## config.mk

```make
export PLATFORM = ihp-sg13g2
export DESIGN_NAME = dot_product_accumulator_flat
export DESIGN_NICKNAME = d
export VERILOG_FILES = /design/src/rtl/mme_pkg.sv /design/src/rtl/dot_product_accumulator_if.sv /design/src/rtl/dot_product_accumulator_mult_and_sum.sv /design/src/rtl/dot_product_accumulator.sv /design/src/flat_wrapper.sv
export SDC_FILE = /design/constraint.sdc
export NUM_CORES = 1
export LEC_CHECK = 0
export BUFFER_PORTS_ARGS = -buffer_cell sg13g2_buf_4
export CAP_MARGIN = 5
export CORE_ASPECT_RATIO = 0.5
export CORE_UTILIZATION = 35
export CTS_CLUSTER_DIAMETER = 50
export DETAILED_ROUTE_END_ITERATION = 8
export PLACE_DENSITY_LB_ADDON = 0.08
export SLEW_MARGIN = 20
export SYNTH_ARGS = -nofsm -noshare
export SYNTH_HDL_FRONTEND = slang
export SYNTH_SLANG_ARGS = --single-unit
export TNS_END_PERCENT = 20
```

## constraint.sdc

```tcl
create_clock -name clk -period 7.2 [get_ports clk]
set_input_delay 1.08 -clock clk [delete_from_list [all_inputs] [get_ports clk]]
set_output_delay 1.08 -clock clk [all_outputs]
set_load 0.1 [all_outputs]
```

## src/rtl/mme_pkg.sv

```systemverilog
// Shared state encodings and default datapath widths for the matrix-multiply engine.
// Pure declarations: no logic, no latency, no flow control.
package mme_pkg;

    localparam logic ST_ACCUM = 1'b0;
    localparam logic ST_HOLD  = 1'b1;

    localparam int DEFAULT_A_DATA_WIDTH   = 8;
    localparam int DEFAULT_B_DATA_WIDTH   = 8;
    localparam int DEFAULT_RES_DATA_WIDTH = 32;
    localparam int DEFAULT_CNT_WIDTH      = 16;

    typedef enum logic {
        S_ACCUM = ST_ACCUM,
        S_HOLD  = ST_HOLD
    } acc_state_e;

endpackage

```

## src/rtl/dot_product_accumulator_if.sv

```systemverilog
// Element-pair input stream and result output stream of the dot-product stage.
// slave is the accumulator's view; master is the view of the surrounding fetch/writer logic.
interface dot_product_accumulator_if
    import mme_pkg::*;
#(
    parameter int A_DATA_WIDTH   = DEFAULT_A_DATA_WIDTH,
    parameter int B_DATA_WIDTH   = DEFAULT_B_DATA_WIDTH,
    parameter int RES_DATA_WIDTH = DEFAULT_RES_DATA_WIDTH,
    parameter int CNT_WIDTH      = DEFAULT_CNT_WIDTH
) ();

    logic                      in_valid;
    logic                      in_ready;
    logic [A_DATA_WIDTH-1:0]   in_a;
    logic [B_DATA_WIDTH-1:0]   in_b;
    logic                      in_last;

    logic                      out_valid;
    logic                      out_ready;
    logic [RES_DATA_WIDTH-1:0] out_data;
    logic [CNT_WIDTH-1:0]      out_count;
    logic                      out_overflow;

    modport slave (
        input  in_valid, in_a, in_b, in_last, out_ready,
        output in_ready, out_valid, out_data, out_count, out_overflow
    );

    modport master (
        output in_valid, in_a, in_b, in_last, out_ready,
        input  in_ready, out_valid, out_data, out_count, out_overflow
    );

endinterface

```

## src/rtl/dot_product_accumulator_mult_and_sum.sv

```systemverilog
// Combinational multiply-accumulate: res = a*b + sum, unsigned, wrapping modulo 2^RES_DATA_WIDTH.
// Zero latency, no flow control.
module mult_and_sum #(
    parameter int A_DATA_WIDTH   = 8,
    parameter int B_DATA_WIDTH   = 8,
    parameter int RES_DATA_WIDTH = 32
) (
    input  logic [A_DATA_WIDTH-1:0]   a,
    input  logic [B_DATA_WIDTH-1:0]   b,
    input  logic [RES_DATA_WIDTH-1:0] sum,
    output logic [RES_DATA_WIDTH-1:0] res
);

    localparam int PROD_WIDTH = A_DATA_WIDTH + B_DATA_WIDTH;

    logic [PROD_WIDTH-1:0] prod;

    assign prod = PROD_WIDTH'(a) * PROD_WIDTH'(b);
    assign res  = sum + RES_DATA_WIDTH'(prod);

endmodule

```

## src/rtl/dot_product_accumulator.sv

```systemverilog
// Sequential dot product over a valid/ready pair stream; result valid 1 cycle after the last beat.
// While a result is held, in_ready is low until the downstream takes it with out_ready.
module dot_product_accumulator
    import mme_pkg::*;
#(
    parameter int A_DATA_WIDTH   = DEFAULT_A_DATA_WIDTH,
    parameter int B_DATA_WIDTH   = DEFAULT_B_DATA_WIDTH,
    parameter int RES_DATA_WIDTH = DEFAULT_RES_DATA_WIDTH,
    parameter int CNT_WIDTH      = DEFAULT_CNT_WIDTH
) (
    input  logic                      clk,
    input  logic                      reset,
    dot_product_accumulator_if.slave  bus
);

    localparam int PROD_WIDTH = A_DATA_WIDTH + B_DATA_WIDTH;

    acc_state_e                state_q, state_d;
    logic [RES_DATA_WIDTH-1:0] acc_q, acc_d;
    logic [CNT_WIDTH-1:0]      cnt_q, cnt_d;
    logic                      ovf_q, ovf_d;
    logic [RES_DATA_WIDTH-1:0] out_data_q, out_data_d;
    logic [CNT_WIDTH-1:0]      out_count_q, out_count_d;
    logic                      out_ovf_q, out_ovf_d;

    logic [RES_DATA_WIDTH-1:0] mac_res;
    logic [PROD_WIDTH-1:0]     prod;
    logic [RES_DATA_WIDTH:0]   carry_sum;
    logic                      carry;
    logic [CNT_WIDTH-1:0]      cnt_inc;
    logic                      beat;

    mult_and_sum #(
        .A_DATA_WIDTH   (A_DATA_WIDTH),
        .B_DATA_WIDTH   (B_DATA_WIDTH),
        .RES_DATA_WIDTH (RES_DATA_WIDTH)
    ) u_mac (
        .a   (bus.in_a),
        .b   (bus.in_b),
        .sum (acc_q),
        .res (mac_res)
    );

    // Wrap detection runs one bit wider than the accumulator, alongside the MAC.
    assign prod      = PROD_WIDTH'(bus.in_a) * PROD_WIDTH'(bus.in_b);
    assign carry_sum = {1'b0, acc_q} + (RES_DATA_WIDTH + 1)'(prod);
    assign carry     = carry_sum[RES_DATA_WIDTH];

    assign cnt_inc = (&cnt_q) ? cnt_q : cnt_q + CNT_WIDTH'(1);
    assign beat    = bus.in_valid && (state_q == S_ACCUM);

    assign bus.in_ready     = (state_q == S_ACCUM);
    assign bus.out_valid    = (state_q == S_HOLD);
    assign bus.out_data     = out_data_q;
    assign bus.out_count    = out_count_q;
    assign bus.out_overflow = out_ovf_q;

    always_comb begin
        state_d     = state_q;
        acc_d       = acc_q;
        cnt_d       = cnt_q;
        ovf_d       = ovf_q;
        out_data_d  = out_data_q;
        out_count_d = out_count_q;
        out_ovf_d   = out_ovf_q;

        case (state_q)
            S_ACCUM: begin
                if (beat) begin
                    acc_d = mac_res;
                    cnt_d = cnt_inc;
                    ovf_d = ovf_q | carry;
                    if (bus.in_last) begin
                        out_data_d  = mac_res;
                        out_count_d = cnt_inc;
                        out_ovf_d   = ovf_q | carry;
                        state_d     = S_HOLD;
                    end
                end
            end
            S_HOLD: begin
                // Output registers keep their value after hand-off; out_valid alone qualifies them.
                if (bus.out_ready) begin
                    acc_d   = '0;
                    cnt_d   = '0;
                    ovf_d   = 1'b0;
                    state_d = S_ACCUM;
                end
            end
            default: begin
                state_d = S_ACCUM;
            end
        endcase
    end

    always_ff @(posedge clk) begin
        if (reset) begin
            state_q     <= S_ACCUM;
            acc_q       <= '0;
            cnt_q       <= '0;
            ovf_q       <= 1'b0;
            out_data_q  <= '0;
            out_count_q <= '0;
            out_ovf_q   <= 1'b0;
        end else begin
            state_q     <= state_d;
            acc_q       <= acc_d;
            cnt_q       <= cnt_d;
            ovf_q       <= ovf_d;
            out_data_q  <= out_data_d;
            out_count_q <= out_count_d;
            out_ovf_q   <= out_ovf_d;
        end
    end

endmodule

```

## src/flat_wrapper.sv

```systemverilog
// flat-port wrapper written by rule: the top's interface ports become plain ports
module dot_product_accumulator_flat import mme_pkg::*;
#(
    parameter int A_DATA_WIDTH   = DEFAULT_A_DATA_WIDTH,
    parameter int B_DATA_WIDTH   = DEFAULT_B_DATA_WIDTH,
    parameter int RES_DATA_WIDTH = DEFAULT_RES_DATA_WIDTH,
    parameter int CNT_WIDTH      = DEFAULT_CNT_WIDTH
)
  (clk, reset, bus_in_valid, bus_in_a, bus_in_b, bus_in_last, bus_out_ready, bus_in_ready, bus_out_valid, bus_out_data, bus_out_count, bus_out_overflow);
  dot_product_accumulator_if #(.A_DATA_WIDTH(A_DATA_WIDTH), .B_DATA_WIDTH(B_DATA_WIDTH), .RES_DATA_WIDTH(RES_DATA_WIDTH), .CNT_WIDTH(CNT_WIDTH)) bus_i ();
  input  logic clk;
  input  logic reset;
  input wire logic [$bits(bus_i.in_valid)-1:0] bus_in_valid;
  input wire logic [$bits(bus_i.in_a)-1:0] bus_in_a;
  input wire logic [$bits(bus_i.in_b)-1:0] bus_in_b;
  input wire logic [$bits(bus_i.in_last)-1:0] bus_in_last;
  input wire logic [$bits(bus_i.out_ready)-1:0] bus_out_ready;
  output wire logic [$bits(bus_i.in_ready)-1:0] bus_in_ready;
  output wire logic [$bits(bus_i.out_valid)-1:0] bus_out_valid;
  output wire logic [$bits(bus_i.out_data)-1:0] bus_out_data;
  output wire logic [$bits(bus_i.out_count)-1:0] bus_out_count;
  output wire logic [$bits(bus_i.out_overflow)-1:0] bus_out_overflow;
  assign bus_i.in_valid = bus_in_valid;
  assign bus_i.in_a = bus_in_a;
  assign bus_i.in_b = bus_in_b;
  assign bus_i.in_last = bus_in_last;
  assign bus_i.out_ready = bus_out_ready;
  assign bus_in_ready = bus_i.in_ready;
  assign bus_out_valid = bus_i.out_valid;
  assign bus_out_data = bus_i.out_data;
  assign bus_out_count = bus_i.out_count;
  assign bus_out_overflow = bus_i.out_overflow;
  dot_product_accumulator #(.A_DATA_WIDTH(A_DATA_WIDTH), .B_DATA_WIDTH(B_DATA_WIDTH), .RES_DATA_WIDTH(RES_DATA_WIDTH), .CNT_WIDTH(CNT_WIDTH)) u_core (.clk(clk), .reset(reset), .bus(bus_i));
endmodule
```

* After elaboration in Yosys (flattened, before gate mapping)
Index checks and enable logic that the tools add are counted.
** Word-level totals
- Register bits after elaboration :: 99
- Input bits :: 21
** Operators by class
- Add/sub/neg operators :: 3
- $mul :: 1
- Equality and inequality tests :: 2
- Mux-type cells :: 14
- Bitwise logic cells :: 2
- Reductions and logical operators :: 4
** Operators with widths (count)
- $mux 32 :: 2
- $pmux 32 s2 :: 1
- $mux 16 :: 3
- $add 32x16->33 :: 1
- $add 32x16->32 :: 1
- $pmux 16 s2 :: 1
- $add 16x1->16 const B :: 1
- $mul 8x8->16 :: 1
- $reduce_and 16->1 :: 1
- $mux 1 :: 5
- $pmux 1 s2 :: 2
- $reduce_and 3->1 :: 1
- $ne 2x1->1 const B :: 1
- $ne 2x2->1 const B :: 1
- $reduce_and 2->1 :: 1
- $logic_and 1x1->1 :: 1
- $not 1->1 :: 1
- $or 1x1->1 :: 1

* Depth between registers and ports, before layout
Gate-level depths: netlist of the first run.
- Word-level depth :: 5
- Depth in mapped cells :: 27
- Depth with buffers taken out :: 21

* Modules after synthesis
A second synthesis of the first run with hierarchy kept.
** Second synthesis, totals
- Cell total of the unflattened synthesis :: 1734
- Area total of the unflattened synthesis :: 21212.8 sq um
** By module, submodules not included
- dot_product_accumulator :: instances 1, cells each 1003, area an instance 13504.2 sq um, sequential area each 4849.9 sq um
- mult_and_sum :: instances 1, cells each 731, area an instance 7708.5 sq um, sequential area each 0.0 sq um

* Least setup slack after synthesis of the first run
Ideal clock, no wire load.
- Path kind :: input-to-reg
- From :: in bus_in_a[0]
- To :: reg u_core.out_data_q[22] (netlist: u_core.bus.out_data[22])
- Setup time :: 0.128 ns
- Arrival time :: 4.248 ns
- Data required time :: 7.072 ns
- Slack :: 2.823 ns
- Cell stages on the path :: 25
- Cell sequence :: buf_4 -> nand2_1 -> xor2_1 -> xnor2_1 -> a221oi_1 -> a21oi_1 -> or3_1 -> buf_2 -> o21ai_1 -> a21oi_1 -> nand4_1 -> nand3_1 -> o21ai_1 -> mux2_1 -> or3_1 -> buf_1 -> and4_1 -> or4_1 -> nand2_2 -> a22oi_1 -> buf_4 -> nor2_2 -> and3_2 -> xnor2_1 -> a21oi_1
** Between the ends
- Word-level cells in the longest chain between the ends :: 2
** Ends and longest elaborated chain
- from (decl) :: line flat_wrapper.sv:14 : input wire logic [$bits(bus_i.in_a)-1:0] bus_in_a;
- $mul 8x8->16 :: line dot_product_accumulator_mult_and_sum.sv:18 : assign prod = PROD_WIDTH'(a) * PROD_WIDTH'(b);
- $add 32x16->32 :: line dot_product_accumulator_mult_and_sum.sv:19 : assign res = sum + RES_DATA_WIDTH'(prod);
- to (signal assigned) :: line dot_product_accumulator.sv:110 : out_data_q <= out_data_d;
- to (decl) :: line dot_product_accumulator.sv:22 : logic [RES_DATA_WIDTH-1:0] out_data_q, out_data_d;
No other way between the ends.
A chain may end at the register's enable or synchronous reset.

* Worst setup path after layout of the first run
- From :: in bus_in_a[1]
- To :: reg u_core.ovf_q
** Between the ends
- Word-level cells in the longest chain between the ends :: 5
** Ends and longest elaborated chain
- $mul 8x8->16 :: line dot_product_accumulator.sv:45 : assign prod = PROD_WIDTH'(bus.in_a) * PROD_WIDTH'(bus.in_b);
- $add 32x16->33 :: line dot_product_accumulator.sv:46 : assign carry_sum = {1'b0, acc_q} + (RES_DATA_WIDTH + 1)'(prod);
- $or 1x1->1 :: line dot_product_accumulator.sv:72 : ovf_d = ovf_q | carry;
- $mux 1 :: line dot_product_accumulator.sv:69 : if (beat) begin
- $pmux 1 s2 :: line dot_product_accumulator.sv:67 : case (state_q)
- to (signal assigned) :: line dot_product_accumulator.sv:109 : ovf_q <= ovf_d;
- to (decl) :: line dot_product_accumulator.sv:21 : logic ovf_q, ovf_d;
No other way between the ends. The select of a mux whose other input is x is not followed.

==> results.toml, run 1 <==
[global_routing]
grt_use_total = 0.06730
gr-total-overflow = 0
grt_max_degree = 17
grt_pass1_vias = 8560
grt_first_pass_wirelength_mm = 51.29
antenna_found_initial = 0

[timing]
worst_pin_slew_ns = 0.3824
finalClockSkew_ns = 0.01889
period_needed_ns = 4.991
setup_violations = 0
finalMaxSlewViolations = 0
rsz0062_at_grt = "no"
clock.fmax_ghz = 0.2004
drv_fanout = 1
final-hold-violation-count = 0
timing.slew.headroom = 0.8475
period_share = 0.6931
setup_tns_ns = 0

[pwr]
sw_frac_of_total = 0.3285
p_leak_uw = 1.707
p_switching_uw = 720.0
clockPowerShare = 0.237
pwr-share-comb = 0.379
power.total_uw = 2192
powerDensity_mw_per_mm2 = 121.4
pwr-share-seq = 0.384
intPower_uw = 1470
vdd_ir_drop_max_mv = 3.090

[critical_path]
critPathLaunchType = "primary input"
required_ns = 7.28
critPathCaptureType = "register"
arrival_ns = 5.07
cp_max_fo = 8
r2r_cells = 21
crit_type = "in2reg"

[job]
maxCapViolations = 0

[floorplan]
rows = 39
initial_core_util = 0.3578
fp.coreArea_sq_mm = 0.04423
die_h_um = 185.4
ios = 72
n_tap_cell = 0
design.die.area_sq_mm = 0.06222
die_width_um = 335.7

[clock_network]
clk_latency_ns = 0.23
h-tree-depth = 4
clockBufferDepth = 2
cts_tree = "done"
cts.clk_slew.worst_paths_ns = 0.03
cts_root_buffer = "buf_16"
postCtsHoldBufs = 0
post-cts-setup-buffers = 0
cts_inserted_buffers = 17
cts_sinks = 99
cts_resized = 0

[logic_synthesis]
syn-cell-area_sq_mm = 0.01582
seq_area_frac_synth = 0.3065
ys_warn_count = 1
synth_top_area_share = 0.3065
synthCells = 1235
synth-seq-cells = 99
synthFlopType = "dfrbpq_1"
yosysUniqueCellTypes = 36
synth_area_leaders = "dfrbpq_1, xnor2_1, nand2_1"
syn_area_per_cell_sq_um = 12.81
yosys.area.top_type = "dfrbpq_1"

[final_layout]
antennaDiodeCount = 0
layout_common_cells = "nand2_1, o21ai_1, a21oi_1, nor2_1"
register_area_sq_mm = 0.004850
multi_input_area_sq_mm = 0.009814
area_delta_synth_final_pct = 14.13
final_util = 0.4083
mostFrequentLayoutCell = "nand2_1"
num-fill-cells = 2861
layout-drive-gt1-share = 0.07092
fin_nets = 1420

[drt]
wl_metal3_mm = 14.90
num_vias = 8382
via_per_inst = 5.945
wl_metal2_mm = 16.25
drc = 0
wirelength_mm = 31.65
route.metal4.wl_um = 503
drtAntennaViolNets = 0
firstDrtPassIters = 5
drt_iter0_drc = 425
wl_per_cell_um = 22.45

[status]
violations = "fanout limit"
status = "finished with violations"

[placed_design]
io_buffers = 71
place_hpwl_mm = 25.79
globalplace.congestion = 0.4650

[hold_path]
min_path_cells = 2
worstHoldPathType = "reg2reg"
-- power groups by stage --
stage	Combinational (uW)	Sequential [uW]	Clock, uW
2_1_floorplan	589	924	0
5_1_grt	934	848	552
3_3_place_gp	829	848	0
4_1_cts	840	844	532
3_5_place_dp	838	850	0
6_report	830	843	519
-- cell families after synthesis --
family | count (synthesis) | share of synthesized area
AOI/OAI and AO/OA | 329 | 0.2066
xor gates and xnor gates | 127 | 0.1165
buffers and inverters | 144 | 0.07282
DFF | 99 | 0.3065
muxes | 8 | 0.009174
other | 1 | 0.0004587
and+or+nand+nor | 527 | 0.2878
-- final timing paths --
check / startpoint / slack, ns / end
worst max-delay path: bus_in_a[1] / 2.21 / u_core.ovf_q$_SDFFE_PP0P_
worst min-delay path: u_core.bus.out_data[18]$_SDFFE_PP0P_ / 0.29 / u_core.bus.out_data[18]$_SDFFE_PP0P_
worst max register to register: u_core.acc_q[0]$_SDFFE_PP0P_ / 3.60 / u_core.ovf_q$_SDFFE_PP0P_
worst min register to register: u_core.bus.out_data[18]$_SDFFE_PP0P_ / 0.29 / u_core.bus.out_data[18]$_SDFFE_PP0P_
-- cell usage after synthesis (all sizes together), types with 14 or more instances --
library cell	instances
dfrbpq	99
a221oi	14
nor3	38
nand2b	22
or2	23
buf	107
xor2	35
xnor2	92
inv	37
nor2b	16
nand2	175
a22oi	54
nand3b	15
a21o	31
nor2	103
and2	38
nand4	24
nand3	44
o21ai	127
a21oi	103
-- final cells by class --
| class | instances | area share |
|---|---|---|
| multi-input combinational | 991 | 0.5435 |
| inverter | 37 | 0.01115 |
| sequential | 99 | 0.2686 |
| tie | 99 | 0.03979 |
| clock buffer | 17 | 0.04270 |
| clock inverter | 13 | 0.003918 |
| timing repair buffer | 154 | 0.09043 |
-- flip-flops by register name, indices dropped and copies added, names as in the netlist --
signal and count:
u_core.acc_q 32, u_core.bus.out_data 32, u_core.bus.out_count 16, u_core.cnt_q 16, u_core.bus.out_overflow 1, u_core.bus.out_valid 1
u_core.ovf_q 1
-- per-layer routing --
layer	part of all wire	global-route usage
Metal5	0	0
Metal2	0.51	0.1559
Metal4	0.016	0.0007699
Metal3	0.47	0.1164
-- worst max-delay path, stage by stage --
cell	delay, ns
buf_4	0.08
buf_1	0.17
nand2_1	0.10
xor2_1	0.30
xnor2_1	0.21
a221oi_1	0.23
a21oi_1	0.10
or3_1	0.23
o21ai_1	0.19
a21oi_1	0.13
nand4_1	0.08
nand3_1	0.19
o21ai_1	0.21
mux2_1	0.21
or3_1	0.20
nand3_1	0.08
nand4_1	0.27
nand2_2	0.11
a22oi_1	0.25
nor3_2	0.20
and4_1	0.27
nand3_1	0.11
a21oi_1	0.08
-- stage by stage --
stage                     cells  setup WS [ns]  hold slack (ns)  instance area (sq um)
after floorplan            1333          2.823           0.2741                  16530
after global placement     1380          2.086           0.2859                  17220
after detailed placement   1380          1.984           0.2901                  17220
after CTS                  1410          2.222           0.2981                  18060
after global routing       1410          1.727           0.3141                  18060
final                      1410          2.209           0.2947                  18060
No activity file was read; power rests on OpenSTA's default activity.
==> inputs of run 2 (changes only) <==
- ABC_AREA: default -> 1
- clock period: 7.2 -> 4.2 ns (I/O delays scaled with it)
==> results.toml, run 2 <==
[clock_network]
cts.clk_slew.worst_paths_ns = 0.03
clk_latency_ns = 0.22
cts_sinks = 99
cts_root_buffer = "buf_16"
cts_inserted_buffers = 17
cts_tree = "done"
clockBufferDepth = 2
h-tree-depth = 4
postCtsHoldBufs = 0

[global_routing]
antenna_found_initial = 0
gr-total-overflow = 0
grt_max_degree = 17
grt_first_pass_wirelength_mm = 41.16
grt_pass1_vias = 7128
grt_use_total = 0.06043

[logic_synthesis]
synth_compound_area_frac = 0.1377
synth-simple-area-share = 0.3008
muxShareOfSynthArea = 0
synthCells = 1110
seq_area_frac_synth = 0.3506
yosysUniqueCellTypes = 34
synthTopCellsByCount = "nand2_1, inv_1, a21oi_1"
syn_area_per_cell_sq_um = 12.46
synth_comb_area_leader = "simple AND/OR/NAND/NOR gates"
synthFlopType = "dfrbpq_1"
synth_area_leaders = "dfrbpq_1, nand2_1, a21oi_1"
synthXorXnorAreaFrac = 0.1091
ys_warn_count = 1
synth-seq-cells = 99
yosys.area.top_type = "dfrbpq_1"
synth_top_area_share = 0.3506
syn-cell-area_sq_mm = 0.01383
yosysMostFrequentCell = "nand2_1"

[final_layout]
layout_common_cells = "nand2_1, inv_1, a21oi_1, dfrbpq_1, tiehi"
antennaDiodeCount = 0
mostFrequentLayoutCell = "nand2_1"
fin_nets = 1358
area_delta_synth_final_pct = 20.70
layout-drive-gt1-share = 0.1217

[drt]
drtAntennaViolNets = 0
wirelength_mm = 24.94
drt_iter0_drc = 237
num_vias = 6946
firstDrtPassIters = 4
wl_per_cell_um = 18.50
via_per_inst = 5.153
drc = 0

[timing]
period_needed_ns = 4.007
period_share = 0.9540
finalClockSkew_ns = 0.01296
hold_slack_ns = 0.3004
timing.slew.headroom = 0.8526
clock.fmax_ghz = 0.2496
final-hold-violation-count = 0
rsz0062_at_grt = "yes"
drv_fanout = 1
setup_tns_ns = 0
worst_pin_slew_ns = 0.3695
setup_violations = 0
finalMaxSlewViolations = 0

[critical_path]
critPathLaunchType = "primary input"
slowest_delay_ns = 0.22
critPathCaptureType = "register"
r2r_setup_slack_ns = 1.11
crit_type = "in2reg"
crit_slowest_cell = "xnor2_1"
required_ns = 4.30
cp_top_family = "simple AND/OR/NAND/NOR gates"
crit_buf_inv = 4
arrival_ns = 4.11
cp_max_fo = 8

[floorplan]
n_tap_cell = 0
rows = 36
ios = 72
die_width_um = 316.2
die_h_um = 175.6
fp.coreArea_sq_mm = 0.03821
design.die.area_sq_mm = 0.05551
initial_core_util = 0.3620

[status]
violations = "fanout limit"
status = "finished with violations"

[placed_design]
io_buffers = 71
place_hpwl_mm = 19.97
globalplace.congestion = 0.4660

[pwr]
p_leak_uw = 1.414
vdd_ir_drop_max_mv = 7.691
powerDensity_mw_per_mm2 = 207.6

[job]
maxCapViolations = 0

[hold_path]
worstHoldPathType = "reg2reg"
run 2: cell types whose count changed in the layout (fill, tap and decap cells not counted), sizes merged, moves of 33 or more:
| cell | change |
|---|---|
| a21oi | +33 |
| a22oi | -48 |
| and2 | -33 |
| inv | +107 |
| nand2 | +118 |
| nand3 | +33 |
| nor2 | -37 |
| nor3 | -33 |
| o21ai | -67 |
run 2: worst paths after layout:
| check | start | cells past startpoint | endpoint |
|---|---|---|---|
| worst max register to register | u_core.acc_q[1]$_SDFFE_PP0P_ | 30 | u_core.bus.out_data[29]$_SDFFE_PP0P_ |
| worst min register to register | u_core.cnt_q[13]$_SDFFE_PP0P_ | 2 | u_core.cnt_q[13]$_SDFFE_PP0P_ |
| worst min-delay path | u_core.cnt_q[13]$_SDFFE_PP0P_ | 2 | u_core.cnt_q[13]$_SDFFE_PP0P_ |
| worst max-delay path | bus_in_a[1] | 36 | u_core.bus.out_data[29]$_SDFFE_PP0P_ |
run 2: repair_timing:
item                       4_1_cts  5_1_grt
setup endpoints to repair        0       26
setup buffers                    0       35
gates resized for setup          0       23
run 2: cell families after synthesis:
kind of cell | Yosys count
AO/OA/AOI/OAI | 205
XOR/XNOR | 104
AND/OR/NAND/NOR | 507
flip-flops | 99
other | 1
buffers and inverters | 194
run 2: metrics by stage:
step                cell area [sq um]  setup slack (ns)    util  std cells  power [uW]
global placement                15370           0.01363  0.4021       1283        2555
detailed placement              15370          -0.09894  0.4021       1283        2565
CTS                             16210            0.1285  0.4242       1313        3471
finish                          16700            0.1930  0.4369       1348        3466
floorplan                       14540            0.3526       -       1208        2335
global route                    16700           -0.1841  0.4369       1348        3687
run 2: power by group:
part	switching (uW)	internal, uW	total [uW]
Sequential	35.0	1390	1420
Clock	296	593	890
Combinational	713	442	1150
Total	1040	2420	3470
run 2: cell type report:
cell class | count | area (sq um)
inverter | 144 | 800.2
tie | 99 | 718.5
clock inverter | 13 | 70.76
multi-input combinational | 816 | 7631
clock buffer | 17 | 771.1
sequential | 99 | 4850
fill | 2463 | 21520
timing repair buffer | 160 | 1854
run 2: worst register-to-register path: cells and delay by family (launching register included):
| family | cells | stage delay [ns] |
|---|---|---|
| AOI/OAI and AO/OA | 5 | 0.64 |
| xor gates and xnor gates | 2 | 0.26 |
| buffers and inverters | 2 | 0.16 |
| DFF | 1 | 0.20 |
| and+or+nand+nor | 21 | 1.73 |
run 2: routing by layer:
layer / routed length [um] / GRT usage / vias to the layer above
Metal2: 13320 / 0.1390 / 2984
Metal4: 171 / 0 / 0
Metal1: - / - / 3924
Metal3: 11450 / 0.1054 / 38
Metal5: 0 / 0 / -
==> inputs of run 3 (changes only) <==
- ABC_AREA: 1 -> default
- CORE_UTILIZATION: 35 -> 30
==> results.toml, run 3 (synthesis results as in run 1) <==
[final_layout]
layout-drive-gt1-share = 0.08222
fin_nets = 1506
final_util = 0.3648
layout_common_cells = "nand2_1, buf_1, o21ai_1, nor2_1"
register_area_sq_mm = 0.004850
multi_input_area_sq_mm = 0.009843
num-fill-cells = 3402
area_delta_synth_final_pct = 18.75
antennaDiodeCount = 0
mostFrequentLayoutCell = "nand2_1"

[floorplan]
n_tap_cell = 0
fp.coreArea_sq_mm = 0.05151
die_h_um = 197.4
initial_core_util = 0.3072
ios = 72
rows = 42
design.die.area_sq_mm = 0.07102
die_width_um = 359.8

[critical_path]
rr_endpoint = "u_core.acc_q[30]$_SDFFE_PP0P_"
critPathLaunchType = "primary input"
critPathCaptureType = "register"
timing.rr.start = "u_core.acc_q[0]$_SDFFE_PP0P_"
r2r_setup_slack_ns = 0.88
crit_slowest_cell = "and4_1"
cp_max_fo = 8
required_ns = 4.31
crit_path_start = "bus_in_b[2]"
arrival_ns = 4.08
crit_type = "in2reg"
slowest_delay_ns = 0.22
r2r_cells = 23

[clock_network]
cts.clk_slew.worst_paths_ns = 0.03
clockBufferDepth = 2
h-tree-depth = 4
cts_tree = "done"
clk_latency_ns = 0.23
cts_inserted_buffers = 17
cts_sinks = 99
cts_root_buffer = "buf_16"

[hold_path]
min_from = "u_core.bus.out_data[27]$_SDFFE_PP0P_"
min_path_cells = 2
hold_end = "u_core.bus.out_data[27]$_SDFFE_PP0P_"
worstHoldPathType = "reg2reg"

[global_routing]
gr-total-overflow = 0
antenna_found_initial = 0
grt_use_total = 0.06193
grt_pass1_vias = 8721
grt_first_pass_wirelength_mm = 53.79
grt_max_degree = 17

[drt]
via_per_inst = 5.729
drt_iter0_drc = 310
firstDrtPassIters = 4
wirelength_mm = 33.42
num_vias = 8570
wl_per_cell_um = 22.34
drc = 0
drtAntennaViolNets = 0

[timing]
setup_ws_ns = 0.2341
worst_pin_slew_ns = 0.3978
period_needed_ns = 3.966
setup_violations = 0
final-hold-violation-count = 0
period_share = 0.9443
finalClockSkew_ns = 0.01720
finalMaxSlewViolations = 0
timing.slew.headroom = 0.8413
drv_fanout = 1
clock.fmax_ghz = 0.2521

[pwr]
powerDensity_mw_per_mm2 = 206.3
vdd_ir_drop_max_mv = 4.667
p_leak_uw = 2.125
power.total_uw = 3876

[placed_design]
post-place-ws_ns = -0.04710
io_buffers = 71
place_hpwl_mm = 27.39
globalplace.congestion = 0.4532

[status]
status = "finished with violations"
violations = "fanout limit"

[job]
maxCapViolations = 0
run 3: routing by layer:
layer   wire, um  part of all wire  global-route usage
Metal2     17500              0.52              0.1434
Metal4       201            0.0060                   0
Metal5         0                 0                   0
Metal3     15720              0.47              0.1073
run 3: layout make-up:
cell class              count  area share
multi-input cells         991      0.5239
clock buffers              17     0.04104
clock inverters            13    0.003766
inverters                  37     0.01072
flip-flops and latches     99      0.2581
repair buffers            240      0.1243
tie cells                  99     0.03824
run 3: metrics by stage:
step	cells	hold WS (ns)	instance area, sq um	setup TNS [ns]
after detailed placement	1452	0.2897	17810	-0.2005
after global placement	1452	0.2820	17810	0
after floorplan	1333	0.2741	16530	0
after global routing	1496	0.2931	18790	-0.1863
after CTS	1482	0.2971	18650	0
final	1496	0.2970	18790	0
run 3: worst max-delay path by stage:
stage | endpoint | depth (start not counted)
global placement | u_core.bus.out_data[22]$_SDFFE_PP0P_ | 26
detailed placement | u_core.bus.out_data[22]$_SDFFE_PP0P_ | 25
floorplan | u_core.bus.out_data[22]$_SDFFE_PP0P_ | 25
CTS | u_core.acc_q[30]$_SDFFE_PP0P_ | 25
global route | u_core.ovf_q$_SDFFE_PP0P_ | 26
finish | u_core.acc_q[30]$_SDFFE_PP0P_ | 25
run 3: where the power goes:
group	switching [uW]	total, uW	internal (uW)
registers	49.8	1450	1400
clock network	302	897	593
logic	930	1530	603
run 3: critical path: cells and delay by family:
family                 cells  cell delay [ns]
and+or+nand+nor           13             1.84
AOI/OAI and AO/OA          6             0.88
buffers and inverters      5             0.53
muxes                      1             0.20
run 3: what timing repair did:
action	CTS	global route
resized for setup	0	8
hold buffers	0	0
endpoints found under the setup margin	0	28
setup buffers	0	14
